--- config.mk ---
export PLATFORM = asap7
export DESIGN_NAME = pool2d_stream
export DESIGN_NICKNAME = d
export VERILOG_FILES = /design/src/rtl/pool2d_stream.sv
export SDC_FILE = /design/constraint.sdc
export NUM_CORES = 1
export LEC_CHECK = 0
export BUFFER_PORTS_ARGS = -buffer_cell BUFx2_ASAP7_75t_R
export CELL_PAD_IN_SITES_DETAIL_PLACEMENT = 0
export CELL_PAD_IN_SITES_GLOBAL_PLACEMENT = 1
export CORE_AREA = 0.8 0.8 24.5 24.7
export CORNER = BC
export DETAILED_ROUTE_END_ITERATION = 12
export DIE_AREA = 0 0 25.3 25.5
export PLACE_DENSITY_LB_ADDON = 0.1
export RECOVER_POWER = 50
export SETUP_SLACK_MARGIN = 15.0
export SLEW_MARGIN = 0
export SYNTH_ARGS = -nofsm -noshare
export SYNTH_HDL_FRONTEND = slang
export SYNTH_SLANG_ARGS = --single-unit
--- constraint.sdc ---
# times in ps, capacitances in fF
create_clock -name clk -period 1060 [get_ports clk]
set_input_delay 212 -clock clk [delete_from_list [all_inputs] [get_ports clk]]
set_output_delay 212 -clock clk [all_outputs]
set_load 0.5 [all_outputs]
--- src/rtl/pool2d_stream.sv ---
// Streaming 2D pooling engine: latches one feature map on start, walks every window
// one tap per cycle, and emits average or signed-max results on a valid/ready stream.
module pool2d_stream #(
  parameter int CH     = 1,
  parameter int IN_H   = 4,
  parameter int IN_W   = 4,
  parameter int K      = 2,
  parameter int STRIDE = 2,
  parameter int WIDTH  = 16,
  localparam int OUT_H = (IN_H - K) / STRIDE + 1,
  localparam int OUT_W = (IN_W - K) / STRIDE + 1,
  localparam int N_OUT = CH * OUT_H * OUT_W,
  localparam int IDX_W = (N_OUT > 1) ? $clog2(N_OUT) : 1
) (
  input  logic                        clk,
  input  logic                        rst,
  input  logic                        start,
  input  logic                        mode,
  input  logic [CH*IN_H*IN_W*WIDTH-1:0] in_vec,
  output logic                        busy,
  output logic                        done,
  output logic                        out_valid,
  input  logic                        out_ready,
  output logic [WIDTH-1:0]            out_data,
  output logic [IDX_W-1:0]            out_idx,
  output logic                        out_last
);

  localparam int KK        = K * K;
  localparam int ACC_WIDTH = WIDTH + $clog2(KK) + 1;
  localparam int N_IN      = CH * IN_H * IN_W;
  localparam int IN_IDX_W  = (N_IN > 1) ? $clog2(N_IN) : 1;
  localparam int KC_W      = (K > 1) ? $clog2(K) : 1;
  localparam int OW_W      = (OUT_W > 1) ? $clog2(OUT_W) : 1;
  localparam int OH_W      = (OUT_H > 1) ? $clog2(OUT_H) : 1;
  localparam int C_W       = (CH > 1) ? $clog2(CH) : 1;

  localparam logic [KC_W-1:0]      K_LAST   = KC_W'(K - 1);
  localparam logic [OW_W-1:0]      OW_LAST  = OW_W'(OUT_W - 1);
  localparam logic [OH_W-1:0]      OH_LAST  = OH_W'(OUT_H - 1);
  localparam logic [IDX_W-1:0]     IDX_LAST = IDX_W'(N_OUT - 1);
  localparam logic [ACC_WIDTH-1:0] KK_DIV   = ACC_WIDTH'(KK);
  localparam logic [ACC_WIDTH-1:0] KK_HALF  = ACC_WIDTH'(KK / 2);

  typedef enum logic [1:0] {S_IDLE, S_ACC, S_EMIT} state_t;

  state_t                       r_state;
  logic                         r_busy, r_done, r_valid, r_last, r_mode;
  logic [WIDTH-1:0]             r_data;
  logic [IDX_W-1:0]             r_idx;
  logic signed [ACC_WIDTH-1:0]  r_acc;
  logic [KC_W-1:0]              r_kh, r_kw;
  logic [OW_W-1:0]              r_ow;
  logic [OH_W-1:0]              r_oh;
  logic [C_W-1:0]               r_c;
  logic [WIDTH-1:0]             r_mem [N_IN];

  logic                         w_accept;
  logic [IN_IDX_W-1:0]          w_tap_idx;
  logic signed [WIDTH-1:0]      w_tap;
  logic signed [ACC_WIDTH-1:0]  w_tap_ext, w_acc_next;
  logic                         w_neg;
  logic [ACC_WIDTH-1:0]         w_mag, w_quot, w_avg;
  logic [WIDTH-1:0]             w_result;

  assign w_accept = (r_state == S_IDLE) && start;

  // NOTE: the latched frame is pure storage with no reset; every start overwrites it before it is read.
  always_ff @(posedge clk) begin
    if (w_accept) begin
      for (int i = 0; i < N_IN; i++) r_mem[i] <= in_vec[i*WIDTH +: WIDTH];
    end
  end

  assign w_tap_idx = IN_IDX_W'((32'(r_c) * IN_H + 32'(r_oh) * STRIDE + 32'(r_kh)) * IN_W
                               + 32'(r_ow) * STRIDE + 32'(r_kw));
  assign w_tap     = r_mem[w_tap_idx];
  assign w_tap_ext = w_tap;

  // NOTE: every always_comb output gets a value on every path, so no latch can be inferred.
  always_comb begin
    w_acc_next = r_acc;
    if (!r_mode) begin
      w_acc_next = r_acc + w_tap_ext;
    end else if (((r_kh == '0) && (r_kw == '0)) || (w_tap_ext > r_acc)) begin
      w_acc_next = w_tap_ext;
    end
  end

  // Round half away from zero by dividing the magnitude and restoring the sign.
  assign w_neg    = w_acc_next[ACC_WIDTH-1];
  assign w_mag    = w_neg ? -w_acc_next : w_acc_next;
  assign w_quot   = (w_mag + KK_HALF) / KK_DIV;
  assign w_avg    = w_neg ? -w_quot : w_quot;
  assign w_result = r_mode ? WIDTH'(w_acc_next) : WIDTH'(w_avg);

  // NOTE: sequential state uses non-blocking assignments so all registers update together at the edge.
  always_ff @(posedge clk) begin
    if (rst) begin
      r_state <= S_IDLE;
      r_busy  <= 1'b0;
      r_done  <= 1'b0;
      r_valid <= 1'b0;
      r_last  <= 1'b0;
      r_mode  <= 1'b0;
      r_data  <= '0;
      r_idx   <= '0;
      r_acc   <= '0;
      r_kh    <= '0;
      r_kw    <= '0;
      r_ow    <= '0;
      r_oh    <= '0;
      r_c     <= '0;
    end else begin
      r_done <= 1'b0;
      case (r_state)
        S_IDLE: begin
          if (start) begin
            r_mode  <= mode;
            r_acc   <= '0;
            r_kh    <= '0;
            r_kw    <= '0;
            r_ow    <= '0;
            r_oh    <= '0;
            r_c     <= '0;
            r_idx   <= '0;
            r_busy  <= 1'b1;
            r_state <= S_ACC;
          end
        end
        S_ACC: begin
          r_acc <= w_acc_next;
          if (r_kw == K_LAST) begin
            r_kw <= '0;
            if (r_kh == K_LAST) begin
              r_kh    <= '0;
              r_data  <= w_result;
              r_valid <= 1'b1;
              r_last  <= (r_idx == IDX_LAST);
              r_state <= S_EMIT;
            end else begin
              r_kh <= r_kh + KC_W'(1);
            end
          end else begin
            r_kw <= r_kw + KC_W'(1);
          end
        end
        S_EMIT: begin
          if (out_ready) begin
            r_valid <= 1'b0;
            if (r_last) begin
              r_last  <= 1'b0;
              r_busy  <= 1'b0;
              r_done  <= 1'b1;
              r_state <= S_IDLE;
            end else begin
              r_idx   <= r_idx + IDX_W'(1);
              r_acc   <= '0;
              r_state <= S_ACC;
              if (r_ow == OW_LAST) begin
                r_ow <= '0;
                if (r_oh == OH_LAST) begin
                  r_oh <= '0;
                  r_c  <= r_c + C_W'(1);
                end else begin
                  r_oh <= r_oh + OH_W'(1);
                end
              end else begin
                r_ow <= r_ow + OW_W'(1);
              end
            end
          end
        end
        default: r_state <= S_IDLE;
      endcase
    end
  end

  assign busy      = r_busy;
  assign done      = r_done;
  assign out_valid = r_valid;
  assign out_data  = r_data;
  assign out_idx   = r_idx;
  assign out_last  = r_last;

endmodule

--- asap7_excerpts/config.mk ---
# Some lines of asap7/config.mk
# A value set with ?= is a default, which the design's own settings replace.
export DONT_USE_CELLS          = *x1p*_ASAP7* *xp*_ASAP7*
export DONT_USE_CELLS          += SDF* ICG*
export MIN_ROUTING_LAYER       ?= M2
export MIN_CLK_ROUTING_LAYER   ?= M4
export MAX_ROUTING_LAYER       ?= M7
--- asap7_excerpts/tech.lef ---
# Some lines of asap7/lef/asap7_tech_1x_201209.lef
LAYER M1
  TYPE ROUTING ;
  DIRECTION VERTICAL ;
  PITCH 0.036 ;
  WIDTH 0.018 ;
END M1
LAYER M2
  TYPE ROUTING ;
  DIRECTION HORIZONTAL ;
  WIDTH 0.018 ;
  PITCH 0.045 0.036 ;
END M2
LAYER M3
  TYPE ROUTING ;
  DIRECTION VERTICAL ;
  PITCH 0.036 ;
  WIDTH 0.018 ;
END M3
LAYER M4
  TYPE ROUTING ;
  DIRECTION HORIZONTAL ;
  PITCH 0.048 ;
  WIDTH 0.024 ;
END M4
LAYER M5
  TYPE ROUTING ;
  DIRECTION VERTICAL ;
  PITCH 0.048 ;
  WIDTH 0.024 ;
END M5
LAYER M6
  TYPE ROUTING ;
  DIRECTION HORIZONTAL ;
  PITCH 0.064 ;
  WIDTH 0.032 ;
END M6
LAYER M7
  TYPE ROUTING ;
  DIRECTION VERTICAL ;
  PITCH 0.064 ;
  WIDTH 0.032 ;
  TYPE ROUTING ;
  DIRECTION VERTICAL ;
END M7
# Some lines of asap7/lef/asap7sc7p5t_28_R_1x_220121a.lef
SITE asap7sc7p5t
  CLASS CORE ;
  SIZE 0.054 BY 0.270 ;
END asap7sc7p5t
--- asap7_excerpts/setRC.tcl ---
# Some lines of asap7/setRC.tcl
# Resistance in kohm and capacitance in fF, per um of wire. Final timing uses extracted values instead.
set_layer_rc -layer M2 -resistance 4.62311E-02 -capacitance 1.84542E-01
set_layer_rc -layer M3 -resistance 3.63251E-02 -capacitance 1.53955E-01
set_layer_rc -layer M4 -resistance 2.03083E-02 -capacitance 1.89434E-01
set_layer_rc -layer M5 -resistance 1.93005E-02 -capacitance 1.71593E-01
set_layer_rc -layer M6 -resistance 1.18619E-02 -capacitance 1.76146E-01
set_layer_rc -layer M7 -resistance 1.25311E-02 -capacitance 1.47030E-01
set_wire_rc -signal -resistance 3.23151E-02 -capacitance 1.73323E-01
set_wire_rc -clock -resistance 5.13971E-02 -capacitance 1.44549E-01
--- asap7_excerpts/cells.lib ---
/* Parts of the Liberty data used for synthesis and timing (excerpt, values as in the source).
   Cells: for some kinds of gate, the type with the most total area after synthesis (run 1). It also
   covers part of the worst setup path after synthesis (run 1). Some of that path's arcs have their
   delay table, with only the index points near the path's slews and loads. Where several tables fit
   an arc's edges, the slowest sets its delay; tables that set no delay on this path are left out.
   Units and nominal conditions, the same in each file, are given once. Everything else is left out.
   */
/* asap7/lib/NLDM/asap7sc7p5t_AO_RVT_FF_nldm_211120.lib.gz */
library (asap7sc7p5t_AO_RVT_FF_nldm_211120) {
  delay_model : table_lookup;
  capacitive_load_unit (1,ff);
  leakage_power_unit : "1pW";
  time_unit : "1ps";
  voltage_unit : "1V";
  nom_temperature : 0;
  nom_voltage : 0.77;
  operating_conditions (PVT_0P77V_0C) {
    process : 1;
    temperature : 0;
    voltage : 0.77;
  }
  cell (AO21x1_ASAP7_75t_R) {
    area : 0.08748;
    leakage_power () {
      value : 82.0151;
    }
    pin (Y) {
      direction : output;
      function : "(A1 * A2) + (B)";
    }
    pin (A1) {
      direction : input;
      capacitance : 0.620008;
      rise_capacitance : 0.620008;
      fall_capacitance : 0.611597;
    }
    pin (A2) {
      direction : input;
      capacitance : 0.634173;
      rise_capacitance : 0.634173;
      fall_capacitance : 0.634001;
    }
    pin (B) {
      direction : input;
      capacitance : 0.634463;
      rise_capacitance : 0.626818;
      fall_capacitance : 0.634463;
    }
  }
}
/* asap7/lib/NLDM/asap7sc7p5t_INVBUF_RVT_FF_nldm_220122.lib.gz */
library (asap7sc7p5t_INVBUF_RVT_FF_nldm_211120) {
  lu_table_template (delay_template_7x7_x1) {
    variable_1 : input_net_transition;
    variable_2 : total_output_net_capacitance;
  }
  cell (BUFx12f_ASAP7_75t_R) {
    area : 0.26244;
    pin (Y) {
      direction : output;
      function : "A";
      timing () {
        related_pin : "A";
        timing_sense : positive_unate;
        timing_type : combinational;
        cell_fall (delay_template_7x7_x1) {
          index_1 ("20, 40, 80");
          index_2 ("5.76, 11.52, 23.04");
          values ( \
            "16.8647, 18.6264, 21.5805", \
            "21.2243, 23.0763, 26.1282", \
            "27.3667, 29.3252, 32.5475" \
          );
        }
      }
    }
    pin (A) {
      direction : input;
      capacitance : 2.60175;
      rise_capacitance : 2.60175;
      fall_capacitance : 2.59691;
    }
  }
}
/* asap7/lib/NLDM/asap7sc7p5t_SIMPLE_RVT_FF_nldm_211120.lib.gz */
library (asap7sc7p5t_SIMPLE_RVT_FF_nldm_250407) {
  lu_table_template (delay_template_7x7) {
    variable_1 : input_net_transition;
    variable_2 : total_output_net_capacitance;
  }
  cell (AND2x2_ASAP7_75t_R) {
    area : 0.08748;
    cell_leakage_power : 91.3895;
    leakage_power () {
      value : 91.3895;
    }
    pin (Y) {
      direction : output;
      function : "(A * B)";
    }
    pin (A) {
      direction : input;
      capacitance : 0.565527;
      rise_capacitance : 0.565527;
      fall_capacitance : 0.554236;
    }
    pin (B) {
      direction : input;
      capacitance : 0.577011;
      rise_capacitance : 0.576139;
      fall_capacitance : 0.577011;
    }
  }
  cell (FAx1_ASAP7_75t_R) {
    area : 0.20412;
    pin (CON) {
      direction : output;
      function : "(!A * !B) + (!A * !CI) + (!B * !CI)";
      timing () {
        related_pin : "B";
        timing_sense : negative_unate;
        timing_type : combinational;
        when : "(!A * CI)";
        cell_rise (delay_template_7x7) {
          index_1 ("10, 20, 40");
          index_2 ("0.72, 1.44, 2.88");
          values ( \
            "16.3148, 20.2073, 27.7432", \
            "19.2649, 23.1567, 30.7468", \
            "24.4961, 29.095, 36.9912" \
          );
        }
      }
    }
    pin (SN) {
      direction : output;
      function : "(A * B * !CI) + (A * !B * CI) + (!A * B * CI) + (!A * !B * !CI)";
    }
    pin (A) {
      direction : input;
      capacitance : 2.04328;
      rise_capacitance : 2.04328;
      fall_capacitance : 2.0414;
    }
    pin (B) {
      direction : input;
      capacitance : 2.24198;
      rise_capacitance : 2.23871;
      fall_capacitance : 2.24198;
    }
    pin (CI) {
      direction : input;
      capacitance : 1.65129;
      rise_capacitance : 1.64904;
      fall_capacitance : 1.65129;
    }
  }
  cell (NOR2x1_ASAP7_75t_R) {
    area : 0.08748;
    cell_leakage_power : 45.8729;
    leakage_power () {
      value : 45.8729;
    }
    pin (Y) {
      direction : output;
      function : "(!A * !B)";
      timing () {
        related_pin : "B";
        timing_sense : negative_unate;
        timing_type : combinational;
        cell_rise (delay_template_7x7) {
          index_1 ("20, 40");
          index_2 ("0.72, 1.44");
          values ( \
            "9.11875, 11.9025", \
            "11.4874, 15.1058" \
          );
        }
      }
    }
    pin (A) {
      direction : input;
      capacitance : 1.08944;
      rise_capacitance : 1.05275;
      fall_capacitance : 1.08944;
    }
    pin (B) {
      direction : input;
      capacitance : 1.10419;
      rise_capacitance : 1.10419;
      fall_capacitance : 1.10223;
    }
  }
  cell (OR4x1_ASAP7_75t_R) {
    area : 0.10206;
    pin (Y) {
      direction : output;
      function : "(A) + (B) + (C) + (D)";
      timing () {
        related_pin : "D";
        timing_sense : positive_unate;
        timing_type : combinational;
        cell_fall (delay_template_7x7) {
          index_1 ("5, 10, 20, 40");
          index_2 ("0.72, 1.44, 2.88");
          values ( \
            "25.4774, 28.3551, 33.0621", \
            "26.2724, 29.148, 33.85", \
            "27.7786, 30.6621, 35.3639", \
            "30.1552, 33.0999, 37.8695" \
          );
        }
      }
    }
    pin (A) {
      direction : input;
      capacitance : 0.65693;
      rise_capacitance : 0.65693;
      fall_capacitance : 0.65538;
    }
    pin (B) {
      direction : input;
      capacitance : 0.613645;
      rise_capacitance : 0.602144;
      fall_capacitance : 0.613645;
    }
    pin (C) {
      direction : input;
      capacitance : 0.612334;
      rise_capacitance : 0.599666;
      fall_capacitance : 0.612334;
    }
    pin (D) {
      direction : input;
      capacitance : 0.630443;
      rise_capacitance : 0.61667;
      fall_capacitance : 0.630443;
    }
  }
}
/* asap7/lib/NLDM/asap7sc7p5t_SEQ_RVT_FF_nldm_220123.lib */
library (asap7sc7p5t_SEQ_RVT_FF_nldm_220123) {
  lu_table_template (delay_template_7x7) {
    variable_1 : input_net_transition;
    variable_2 : total_output_net_capacitance;
  }
  cell (DFFHQNx1_ASAP7_75t_R) {
    area : 0.2916;
    leakage_power () {
      value : 150.698;
    }
    pin (QN) {
      direction : output;
      function : "IQN";
      timing () {
        related_pin : "CLK";
        timing_sense : non_unate;
        timing_type : rising_edge;
        cell_fall (delay_template_7x7) {
          index_1 ("5, 10");
          index_2 ("1.44, 2.88, 5.76");
          values ( \
            "35.789, 41.5655, 50.4255", \
            "37.3171, 43.095, 51.954" \
          );
        }
      }
    }
    pin (CLK) {
      direction : input;
      capacitance : 0.52201;
      rise_capacitance : 0.517449;
      fall_capacitance : 0.52201;
    }
    pin (D) {
      direction : input;
      capacitance : 0.62135;
      rise_capacitance : 0.62135;
      fall_capacitance : 0.619256;
    }
    ff (IQN,IQNN) {
      clocked_on : "CLK";
      next_state : "!D";
    }
  }
}
**Word-level counts from Yosys, hierarchy flattened**

Memory sizes are Yosys's and may differ from the RTL's.
Index checks and enable logic that the tools add are counted.

- $lt $le $gt $ge: 1
- Add/subtract/negate cells: 13
- Reduce and logical (&&, ||, !) cells: 19
- Equality and inequality tests: 10
- Mux-type cells: 48
- Bitwise gates (word level): 4

Operators with widths:

| operator | count |
|---|---|
| two-way mux 19 bit | 5 |
| one-hot mux 19 bit (3 select lines) | 1 |
| two-way mux 16 bit | 2 |
| two-way mux 1 bit | 23 |
| AND reduction 4 bit | 5 |
| adder 19 x 16 -> 19 bit | 1 |
| greater-than comparator 16 x 19 -> 1 bit | 1 |
| adder 18 x 2 -> 18 bit (second input constant) | 1 |
| two-way mux 18 bit | 1 |
| negator 18 bit | 1 |
| negator 16 bit | 1 |
| two-way mux 2 bit | 7 |
| != test 2 bit (second input constant) | 7 |
| one-hot mux 1 bit (2 select lines) | 7 |
| one-hot mux 2 bit (3 select lines) | 1 |
| AND reduction 3 bit | 2 |
| nonzero test 2 bit | 3 |
| AND reduction 5 bit | 1 |
| adder 1 bit (second input constant) | 4 |
| adder 4 x 1 -> 4 bit | 1 |
| adder 4 x 2 -> 4 bit | 1 |
| == test 2 bit (second input constant) | 2 |
| inverter 1 bit | 4 |
| one-hot mux 2 bit (2 select lines) | 1 |
| 10 further kinds | 12 |

- Memories: 1
- Word-level logic and storage cells: 109
- Register bits after elaboration: 48
- Output and inout port bits: 22
- Bits in writable memories: 256

Memories:

| name | words | bits a word | rd ports | clocked after Yosys merged registers in | wr ports | RTL line | source |
|---|---|---|---|---|---|---|---|
| r_mem | 16 | 16 | 1 | 0 | 16 | 56 | `logic [WIDTH-1:0] r_mem [N_IN];` |

**Logic depth before layout (Yosys ltp)**

Gate-level depths: netlist (run 1).
An unclocked memory read counts as a cell.

- Word-level depth: 15
- Gate-level depth with buffers: 34
- Mapped depth without buffers: 30

**Least setup slack after synthesis (run 1)**

Ideal clock, no wire load.

- Path type: register to register
- Start: register r_kw
- End: register r_data[15], in the netlist out_data[15]
- Period minus slack after synthesis: 774.2 ps
- Cell stages (with the launch flop): 35
- Setup time: 10.1 ps
- Required time: 1049.9 ps
- Slack: 285.8 ps
- Arrival: 764.1 ps
- Path through: DFFHQNx1 BUFx12f BUFx6f BUFx6f NAND2x1 OA21x2 AO21x1 OA21x2 NOR2x1 NOR2x1 INVx1 FAx1 AO221x1 OAI21x1 FAx1 AND2x2 AO31x2 AOI211x1 AO32x1 OR5x1 OA211x2 XOR2x2 AO221x1 OR3x1 OR4x1 OR5x1 NAND2x1 XNOR2x2 OR5x1 BUFx6f OA31x2 OR4x1 OA21x2 XNOR2x1 OA211x2

- Longest elaborated chain between the ends: 12
- Elaborated cells on any way between the ends: 16

Ends and longest elaborated chain:

| element | RTL line | source |
|---|---|---|
| start, declared | 52 | `logic [KC_W-1:0] r_kh, r_kw;` |
| start signal, assigned | 145 | `r_kw <= r_kw + KC_W'(1);` |
| adder 4 x 1 -> 4 bit | 76 | `+ 32'(r_ow) * STRIDE + 32'(r_kw));` |
| memory read (16 x 16 bit) | - |  |
| greater-than comparator 16 x 19 -> 1 bit | 85 | `end else if (((r_kh == '0) && (r_kw == '0)) \|\| (w_tap_ext > r_acc)) begin` |
| logical OR 1 bit | 85 |  |
| two-way mux 19 bit | 85 |  |
| two-way mux 19 bit | 83 | `if (!r_mode) begin` |
| negator 18 bit | 92 | `assign w_mag = w_neg ? -w_acc_next : w_acc_next;` |
| two-way mux 18 bit | 92 |  |
| adder 18 x 2 -> 18 bit | 93 | `assign w_quot = (w_mag + KK_HALF) / KK_DIV;` |
| negator 16 bit | 94 | `assign w_avg = w_neg ? -w_quot : w_quot;` |
| two-way mux 16 bit | 94 |  |
| two-way mux 16 bit | 95 | `assign w_result = r_mode ? WIDTH'(w_acc_next) : WIDTH'(w_avg);` |
| end signal, assigned | 137 | `r_data <= w_result;` |
| end, declared | 49 | `logic [WIDTH-1:0] r_data;` |

Parallel ways exist; a longest one is shown, timed or not.
A chain may end at the register's enable or synchronous reset.

**Final worst setup path (run 1)**

Same ends and word-level chain as after synthesis.

**Use of the excerpt's cells after synthesis (run 1)**

Cells by type:

| library cell | count | area (um^2) |
|---|---|---|
| DFFHQNx1 | 304 | 88.646 |
| AO21x1 | 367 | 32.105 |
| NOR2x1 | 222 | 19.421 |
| AND2x2 | 179 | 15.659 |
| OR4x1 | 16 | 1.633 |
| BUFx12f | 3 | 0.787 |
| FAx1 | 3 | 0.612 |
| other types (47) | 937 | 95.674 |
| all cells | 2031 | 254.538 |

**Worst setup path after synthesis (run 1), arc by arc**

Ideal clock, no wire load.

- Path type: register to register
- Clock arrival at the launching flip-flop: 0.0 ps

Arcs:

| library cell | arc | edge in and out | slew at the input (ps) | load capacitance (fF) | cell delay (ps) |
|---|---|---|---|---|---|
| DFFHQNx1 | CLK to QN | rise to fall | 0.0 | 4.37 | 44.6 |
| BUFx12f | A to Y | fall to fall | 31.7 | 15.19 | 22.2 |
| BUFx6f | A to Y | fall to fall | 11.9 | 7.34 | 16.3 |
| BUFx6f | A to Y | fall to fall | 9.7 | 7.49 | 15.7 |
| NAND2x1 | A to Y | fall to rise | 9.8 | 0.64 | 9.1 |
| OA21x2 | B to Y | rise to rise | 10.8 | 0.62 | 15.8 |
| AO21x1 | A1 to Y | rise to rise | 6.5 | 0.65 | 12.3 |
| OA21x2 | A2 to Y | rise to rise | 7.6 | 2.26 | 17.4 |
| NOR2x1 | A to Y | rise to fall | 11.6 | 3.14 | 14.8 |
| NOR2x1 | B to Y | fall to rise | 20.3 | 1.13 | 10.7 |
| INVx1 | A to Y | rise to fall | 13.8 | 2.24 | 10.9 |
| FAx1 | B to CON | fall to rise | 14.1 | 1.20 | 20.1 |
| [11 not listed] | - | - | - | - | - |
| OR3x1 | A to Y | fall to fall | 8.5 | 5.13 | 31.5 |
| OR4x1 | C to Y | fall to fall | 29.5 | 1.17 | 30.9 |
| OR5x1 | D to Y | fall to fall | 12.7 | 1.76 | 36.7 |
| NAND2x1 | B to Y | fall to rise | 17.0 | 1.01 | 10.4 |
| XNOR2x2 | B to Y | rise to fall | 14.2 | 3.41 | 29.9 |
| OR5x1 | D to Y | fall to fall | 13.5 | 1.33 | 35.2 |
| BUFx6f | A to Y | fall to fall | 14.8 | 5.33 | 16.2 |
| OA31x2 | B1 to Y | fall to fall | 8.1 | 2.36 | 21.9 |
| OR4x1 | D to Y | fall to fall | 12.0 | 0.65 | 26.3 |
| OA21x2 | A2 to Y | fall to fall | 9.7 | 1.70 | 18.7 |
| XNOR2x1 | B to Y | fall to fall | 8.8 | 0.57 | 13.7 |
| OA211x2 | A2 to Y | fall to fall | 8.4 | 0.62 | 21.6 |

- Arrival: 764.1 ps
- Required time: 1049.9 ps
- Slack: 285.8 ps

==> flow_summary.ini, run 1 <==
[timing]
setup_tns_ps = 0
period_minus_slack_ps = 911
period_share_pct = 86.0
fmaxAchievable_mhz = 1100
rsz0062_at_grt = no
worst_pin_slew_ps = 586
final.setup_skew_ps = 9.14
setup_viol = 0
maxSlewViolCount = 184
hold_viol = 0
slew_headroom_pct = -83.2

[clocking]
clk_pin_slew_ps = 14
max-clock-path-buffers = 3
cts_max_level = 1
cts_tree = done
cts_hold_buf = 0
ctsResizeCount = 0
clk_latency_ps = 72
cts_setup_buffers = 0
cts_sinks = 304
cts_buffers = 18
cts-root-buf = BUFx8

[finish]
final_cell_mix = AO21x1 (367), DFFHQNx1 (303), BUFx2 (290), NOR2x1 (223), AND2x2 (179)
drive_gt1_share_pct = 36.0
area_growth_pct = 9.03
diodes = 0
num-nets-final = 2469
fillers = 2991
layout_commonest_cell = AO21x1

[setup_path]
start_kind = flop
cp.required_ps = 1124
path_common_cell = OR5x1
path_class = flop to flop
worstRegToRegCells = 28
cpMaxStageDelayCell = DFFHQNx3
arrival_ps = 975
cp_max_fo = 58
end_kind = flop
max_stage_delay_ps = 89

[die]
die_w_um = 25.3
ioPinCount = 283
fp.dieH_um = 25.5
dieArea_um2 = 645
core_um2 = 562
initial_core_util_pct = 45.3
row_count = 88

[logic_synthesis]
yosys-top-cells-area = DFFHQNx1 (35%), AO21x1 (13%), NOR2x1 (7.6%), AND2x2 (6.2%), OA211x2 (4.1%)
synth.avg_cell_area_um2 = 0.125
yosys_warnings = 1
synth_area_um2 = 255
seq_area_frac_synth_pct = 34.8
yosysTopAreaCell = DFFHQNx1
syn-num-nets = 2295
synth.top_cell.area_share_pct = 34.8
ys_types = 54
synthCells = 2031
synth_ff_type = DFFHQNx1
ys_async_sr_fraction_pct = 0
ys_ff_latch = 304

[outcome]
failed_checks = capacitance limit, slew limit
status = complete, but fails checks

[placed_design]
gp_congestion = 0.604
place_hpwl_um = 5270
io_buffers = 282

[flow_run]
cap_violations = 2

[global_route]
grt_max_degree = 121
grt_pass1_vias = 17266
overflow = 0
grt_pass1_wl_um = 9930
grt_util_all_layers_pct = 12.4

[min_path]
hold_depth = 1
min_path_type = flop to flop

[power_and_ir_drop]
leakage_nw = 175
ir_drop_v = 0.00166
power.density_nw_per_um2 = 5310
total_power_mw = 1.47

[detailed_routing]
firstDrtPassIters = 6
vias = 19004
wl_m3_um = 3170
wl_per_cell_um = 2.85
wl_m2_um = 2850
drc = 0
post_drt_via_cell_ratio = 7.94
wl_m4_um = 592
wirelength_um = 6830
drt_iter0_drc = 579
antenna_left = 0
-- final timing paths --
check | from | to | slack [ps]
max | r_kw | out_data[15] | 149
min | out_data[6] | out_data[6] | 41
max reg2reg | r_kw | out_data[15] | 149
min reg2reg | out_data[6] | out_data[6] | 41
-- Yosys cell counts (6+ instances only) --
| library cell | number |
|---|---|
| OAI22x1 | 8 |
| AO221x1 | 15 |
| AOI22x1 | 9 |
| OAI21x1 | 13 |
| OR4x1 | 16 |
| OR5x1 | 14 |
| AND4x1 | 20 |
| AOI211x1 | 15 |
| MAJx2 | 11 |
| AO21x1 | 367 |
| DFFHQNx1 | 304 |
| OR2x2 | 21 |
| AOI221x1 | 7 |
| XNOR2x2 | 50 |
| AO22x1 | 16 |
| OR3x1 | 48 |
| AND2x2 | 179 |
| BUFx2 | 111 |
| BUFx6f | 12 |
| BUFx3 | 15 |
| NAND3x1 | 6 |
| NOR2x1 | 222 |
| NAND2x1 | 107 |
| XOR2x2 | 11 |
| AND3x1 | 40 |
| OA211x2 | 90 |
| INVx1 | 133 |
| AO32x1 | 13 |
| OA33x2 | 13 |
| OA21x2 | 59 |
| AND5x1 | 7 |
| AOI21x1 | 18 |
| NOR3x1 | 14 |
-- registers in the layout (all words and copies together), names as in the netlist --
register   flops
r_mem        256
r_acc         19
out_data      16
out_idx        2
r_state        2
busy           1
done           1
out_last       1
out_valid      1
r_kh           1
r_kw           1
r_mode         1
r_oh           1
r_ow           1
-- final cells by class --
cell class              count  area (µm²)  share of cell area, %
flip-flops and latches    304        88.7                   32.0
inverters                 135        5.95                   2.14
clock buffers              27        7.04                   2.54
multi-input cells        1449         148                   53.2
well taps                 176        5.13                   1.85
repair buffers            297        21.9                   7.90
clock inverters             5        1.09                  0.394
-- critical path, delay by kind of cell (launching register included) --
kind            cells  cell delay, ps
compound gates     14             316
xor+xnor            3              69
fa+ha+maj           1              34
buf+inv             2             111
flops               1              89
simple gates        8             250
-- layer usage --
layer	GRT usage, %	up-vias	share of wire [%]
M1	-	7360	-
M2	30.4	10423	42
M3	24.4	1010	46
M4	2.87	211	8.7
M5	2.44	0	3.1
M6	0	0	0
M7	0	-	0
-- stage by stage --
| step | util, % | area (µm²) | setup WS (ps) | hold slack, ps | instances |
|---|---|---|---|---|---|
| floorplan | - | 255 | 286 | 38.8 | 2031 |
| detailed placement | 48.0 | 270 | 158 | 40.9 | 2360 |
| global placement | 48.0 | 270 | 173 | 40.7 | 2360 |
| global route | 49.4 | 278 | 118 | 42.7 | 2393 |
| finish | 49.4 | 278 | 149 | 41.2 | 2393 |
| CTS | 49.4 | 278 | 164 | 41.3 | 2392 |
-- where the power goes --
| group | switching [mW] | leakage [nW] | internal (mW) | total (mW) |
|---|---|---|---|---|
| Sequential | 0.0470 | 47.7 | 0.509 | 0.556 |
| Clock | 0.169 | 7.58 | 0.192 | 0.360 |
| Combinational | 0.259 | 120 | 0.300 | 0.559 |
| Total | 0.474 | 175 | 1.00 | 1.47 |
-- kinds of logic (layout without fill, tap and decap cells) --
family	after synthesis	after routing	synth area share [%]
xor gates and xnor gates	64	64	4.05
adders and majority gates	14	14	0.808
AOI/OAI and AO/OA	664	664	27.6
DFF	304	304	34.8
and+or+nand+nor	707	707	25.6
buffers and inverters	278	464	7.12
(Power assumes the default switching activity.)
==> inputs of run 2 (changes only) <==
--- a/config.mk
+++ b/config.mk
@@ -14,6 +14,7 @@
 export DIE_AREA = 0 0 25.3 25.5
 export PLACE_DENSITY_LB_ADDON = 0.1
 export RECOVER_POWER = 50
+export REMOVE_ABC_BUFFERS = 1
 export SETUP_SLACK_MARGIN = 15.0
 export SLEW_MARGIN = 0
 export SYNTH_ARGS = -nofsm -noshare
==> run 2 against run 1 <==
  * The flow still finishes with violations (capacitance limit, slew limit)
  * Cell area decreased by 0.40%
  * Final cell count fell by 0.21%
  * Combinational power hardly changed
  * Non-clock buffer count is 4 lower
  * First-iteration DRC count decreased by 13%
  * Wire length fell by 8.3%
  * Total power fell by 1.0%
  * Sequential power fell by 0.7%
  * Via count is 1.3% lower
  * Register-to-register slack better by 12 ps
  * Sequential share of layout area up 0.13 points
  * Worst hold slack worse by 0.38 ps
  * Critical endpoint unchanged
==> flow_summary.ini, run 2 (same netlist as run 1, synthesis figures left out) <==
[detailed_routing]
wl_per_cell_um = 2.62
post_drt_via_cell_ratio = 7.86
wirelength_um = 6260
antenna_left = 0
drt_iter0_drc = 506
vias = 18758
firstDrtPassIters = 4
drc = 0

[min_path]
min_path_type = flop to flop

[clocking]
cts_setup_buffers = 0
cts_max_level = 1
ctsResizeCount = 0
cts_hold_buf = 0
clk_latency_ps = 70
clk_pin_slew_ps = 14
cts-root-buf = BUFx8
cts_sinks = 304
max-clock-path-buffers = 3
cts_buffers = 18
cts_tree = done

[finish]
largest_register = r_mem
fillers = 3051
drive_gt1_share_pct = 35.9
largest_register_ffs = 256
area_growth_pct = 8.59
diodes = 0
stdcell_area_um2 = 276
num-nets-final = 2465
final_cell_mix = AO21x1 (367), DFFHQNx1 (303), BUFx2 (289), NOR2x1 (223), AND2x2 (179)
layout_commonest_cell = AO21x1

[setup_path]
reg2reg_to = out_data[15]
crit_path_end = out_data[15]
cpMaxStageDelayCell = DFFHQNx3
end_kind = flop
start_kind = flop
rr_startpoint = r_kw
arrival_ps = 962
r2r_setup_slack_ps = 161
worstRegToRegCells = 21
cp_max_fo = 103
cp_cell_sequence = BUFx6f -> OA211x2 -> OA33x2 -> NAND2x2 -> XNOR2x2 -> AND4x1 -> OA211x2 -> AOI211x1 -> NAND2x1 -> AND3x1 -> OA21x2 -> NOR2x1 -> OA22x2 -> OR5x1 -> OR5x1 -> OR5x1 -> OA31x2 -> OR4x1 -> OA21x2 -> XNOR2x1 -> OA211x2
max_stage_delay_ps = 80
path_class = flop to flop
startpoint = r_kw
cp.required_ps = 1123

[global_route]
overflow = 0
gr-usage-m4_pct = 2.94
top_usage_layer = M2
grt_max_degree = 150
m3_usage_pct = 22.1
grt_pass1_wl_um = 9420
grt_pass1_vias = 17340
grt_util_m2_pct = 28.6
grt_util_all_layers_pct = 11.4

[placed_design]
placed_cell_area_um2 = 269
place_hpwl_um = 4600
io_buffers = 282
gp_congestion = 0.594
dpl_worst_slack_ps = 177

[timing]
setup_slack_ps = 161
maxSlewViolCount = 269
period_share_pct = 84.9
worst_pin_slew_ps = 722
period_minus_slack_ps = 899
setup_tns_ps = 0
hold_viol = 0
rsz0062_at_grt = no
slew_headroom_pct = -125
fmaxAchievable_mhz = 1110
final.setup_skew_ps = 7.70
setup_viol = 0

[die]
row_count = 88
die_w_um = 25.3
initial_core_util_pct = 45.3
core_um2 = 562
fp.dieH_um = 25.5
ioPinCount = 283
dieArea_um2 = 645

[power_and_ir_drop]
power.density_nw_per_um2 = 5280
leakage_nw = 174
p_int_uw = 1000
ir_drop_v = 0.00156
p_sw_share_pct = 31.5
clockPowerShare_pct = 23.8
p_comb_share_pct = 38.5
power_switching_uw = 460
p_seq_share_pct = 37.8

[outcome]
status = complete, but fails checks
failed_checks = capacitance limit, slew limit

[flow_run]
cap_violations = 2
==> run 2: changes by cell type in the layout (fill, tap and decap cells not counted), moves of 2 or more <==
cell and change:
BUFx12 -3, BUFx3 -3, BUFx4f +4, INVx8 -2
==> run 2: worst min-delay path by stage <==
| stage | depth (start not counted) | slack [ps] | end | from |
|---|---|---|---|---|
| finish | 1 | 41 | out_data[6] | out_data[6] |
| global route | 1 | 44 | out_data[6] | out_data[6] |
| CTS | 1 | 41 | out_data[6] | out_data[6] |
| detailed placement | 1 | 41 | out_data[6] | out_data[6] |
| global placement | 1 | 41 | out_data[6] | out_data[6] |
| floorplan | 1 | 39 | out_data[0] | out_data[0] |
==> run 2: per-stage QoR <==
step	std cells	hold slack (ps)	power [mW]	util (%)
final	2388	40.8	1.46	49.2
after global routing	2388	44.3	1.50	49.2
after global placement	2357	40.6	1.11	47.9
after detailed placement	2357	40.6	1.11	47.9
after floorplan	1888	38.8	1.11	-
after CTS	2388	41.4	1.45	49.2
==> run 2: cell type report <==
| cell class | count | area, µm² | area share, % |
|---|---|---|---|
| multi-input cells | 1449 | 148 | 53.4 |
| flip-flops and latches | 304 | 88.7 | 32.1 |
| inverters | 135 | 5.95 | 2.15 |
| clock inverters | 2 | 0.219 | 0.0791 |
| well taps | 176 | 5.13 | 1.86 |
| clock buffers | 29 | 7.13 | 2.58 |
| repair buffers | 293 | 21.6 | 7.81 |
==> run 2: critical path: cells and delay by family, from the launching register on <==
family                    cells  cell delay (ps)
buffers and inverters         1               39
AOI/OAI and AO/OA             9              267
and+or+nand+nor               9              368
DFF                           1               80
xor gates and xnor gates      2               42
==> run 2: power groups by stage <==
| stage | logic (mW) | registers [mW] | clock network, mW |
|---|---|---|---|
| finish | 0.561 | 0.552 | 0.347 |
| global route | 0.585 | 0.554 | 0.363 |
| CTS | 0.551 | 0.552 | 0.351 |
| detailed placement | 0.550 | 0.564 | 0 |
| global placement | 0.549 | 0.565 | 0 |
| floorplan | 0.549 | 0.565 | 0 |
==> run 2: per-layer routing <==
layer,up-vias,routed length (µm)
M7,-,0
M6,0,2
M5,2,166
M4,180,591
M3,1072,2860
M2,10152,2650
M1,7352,-
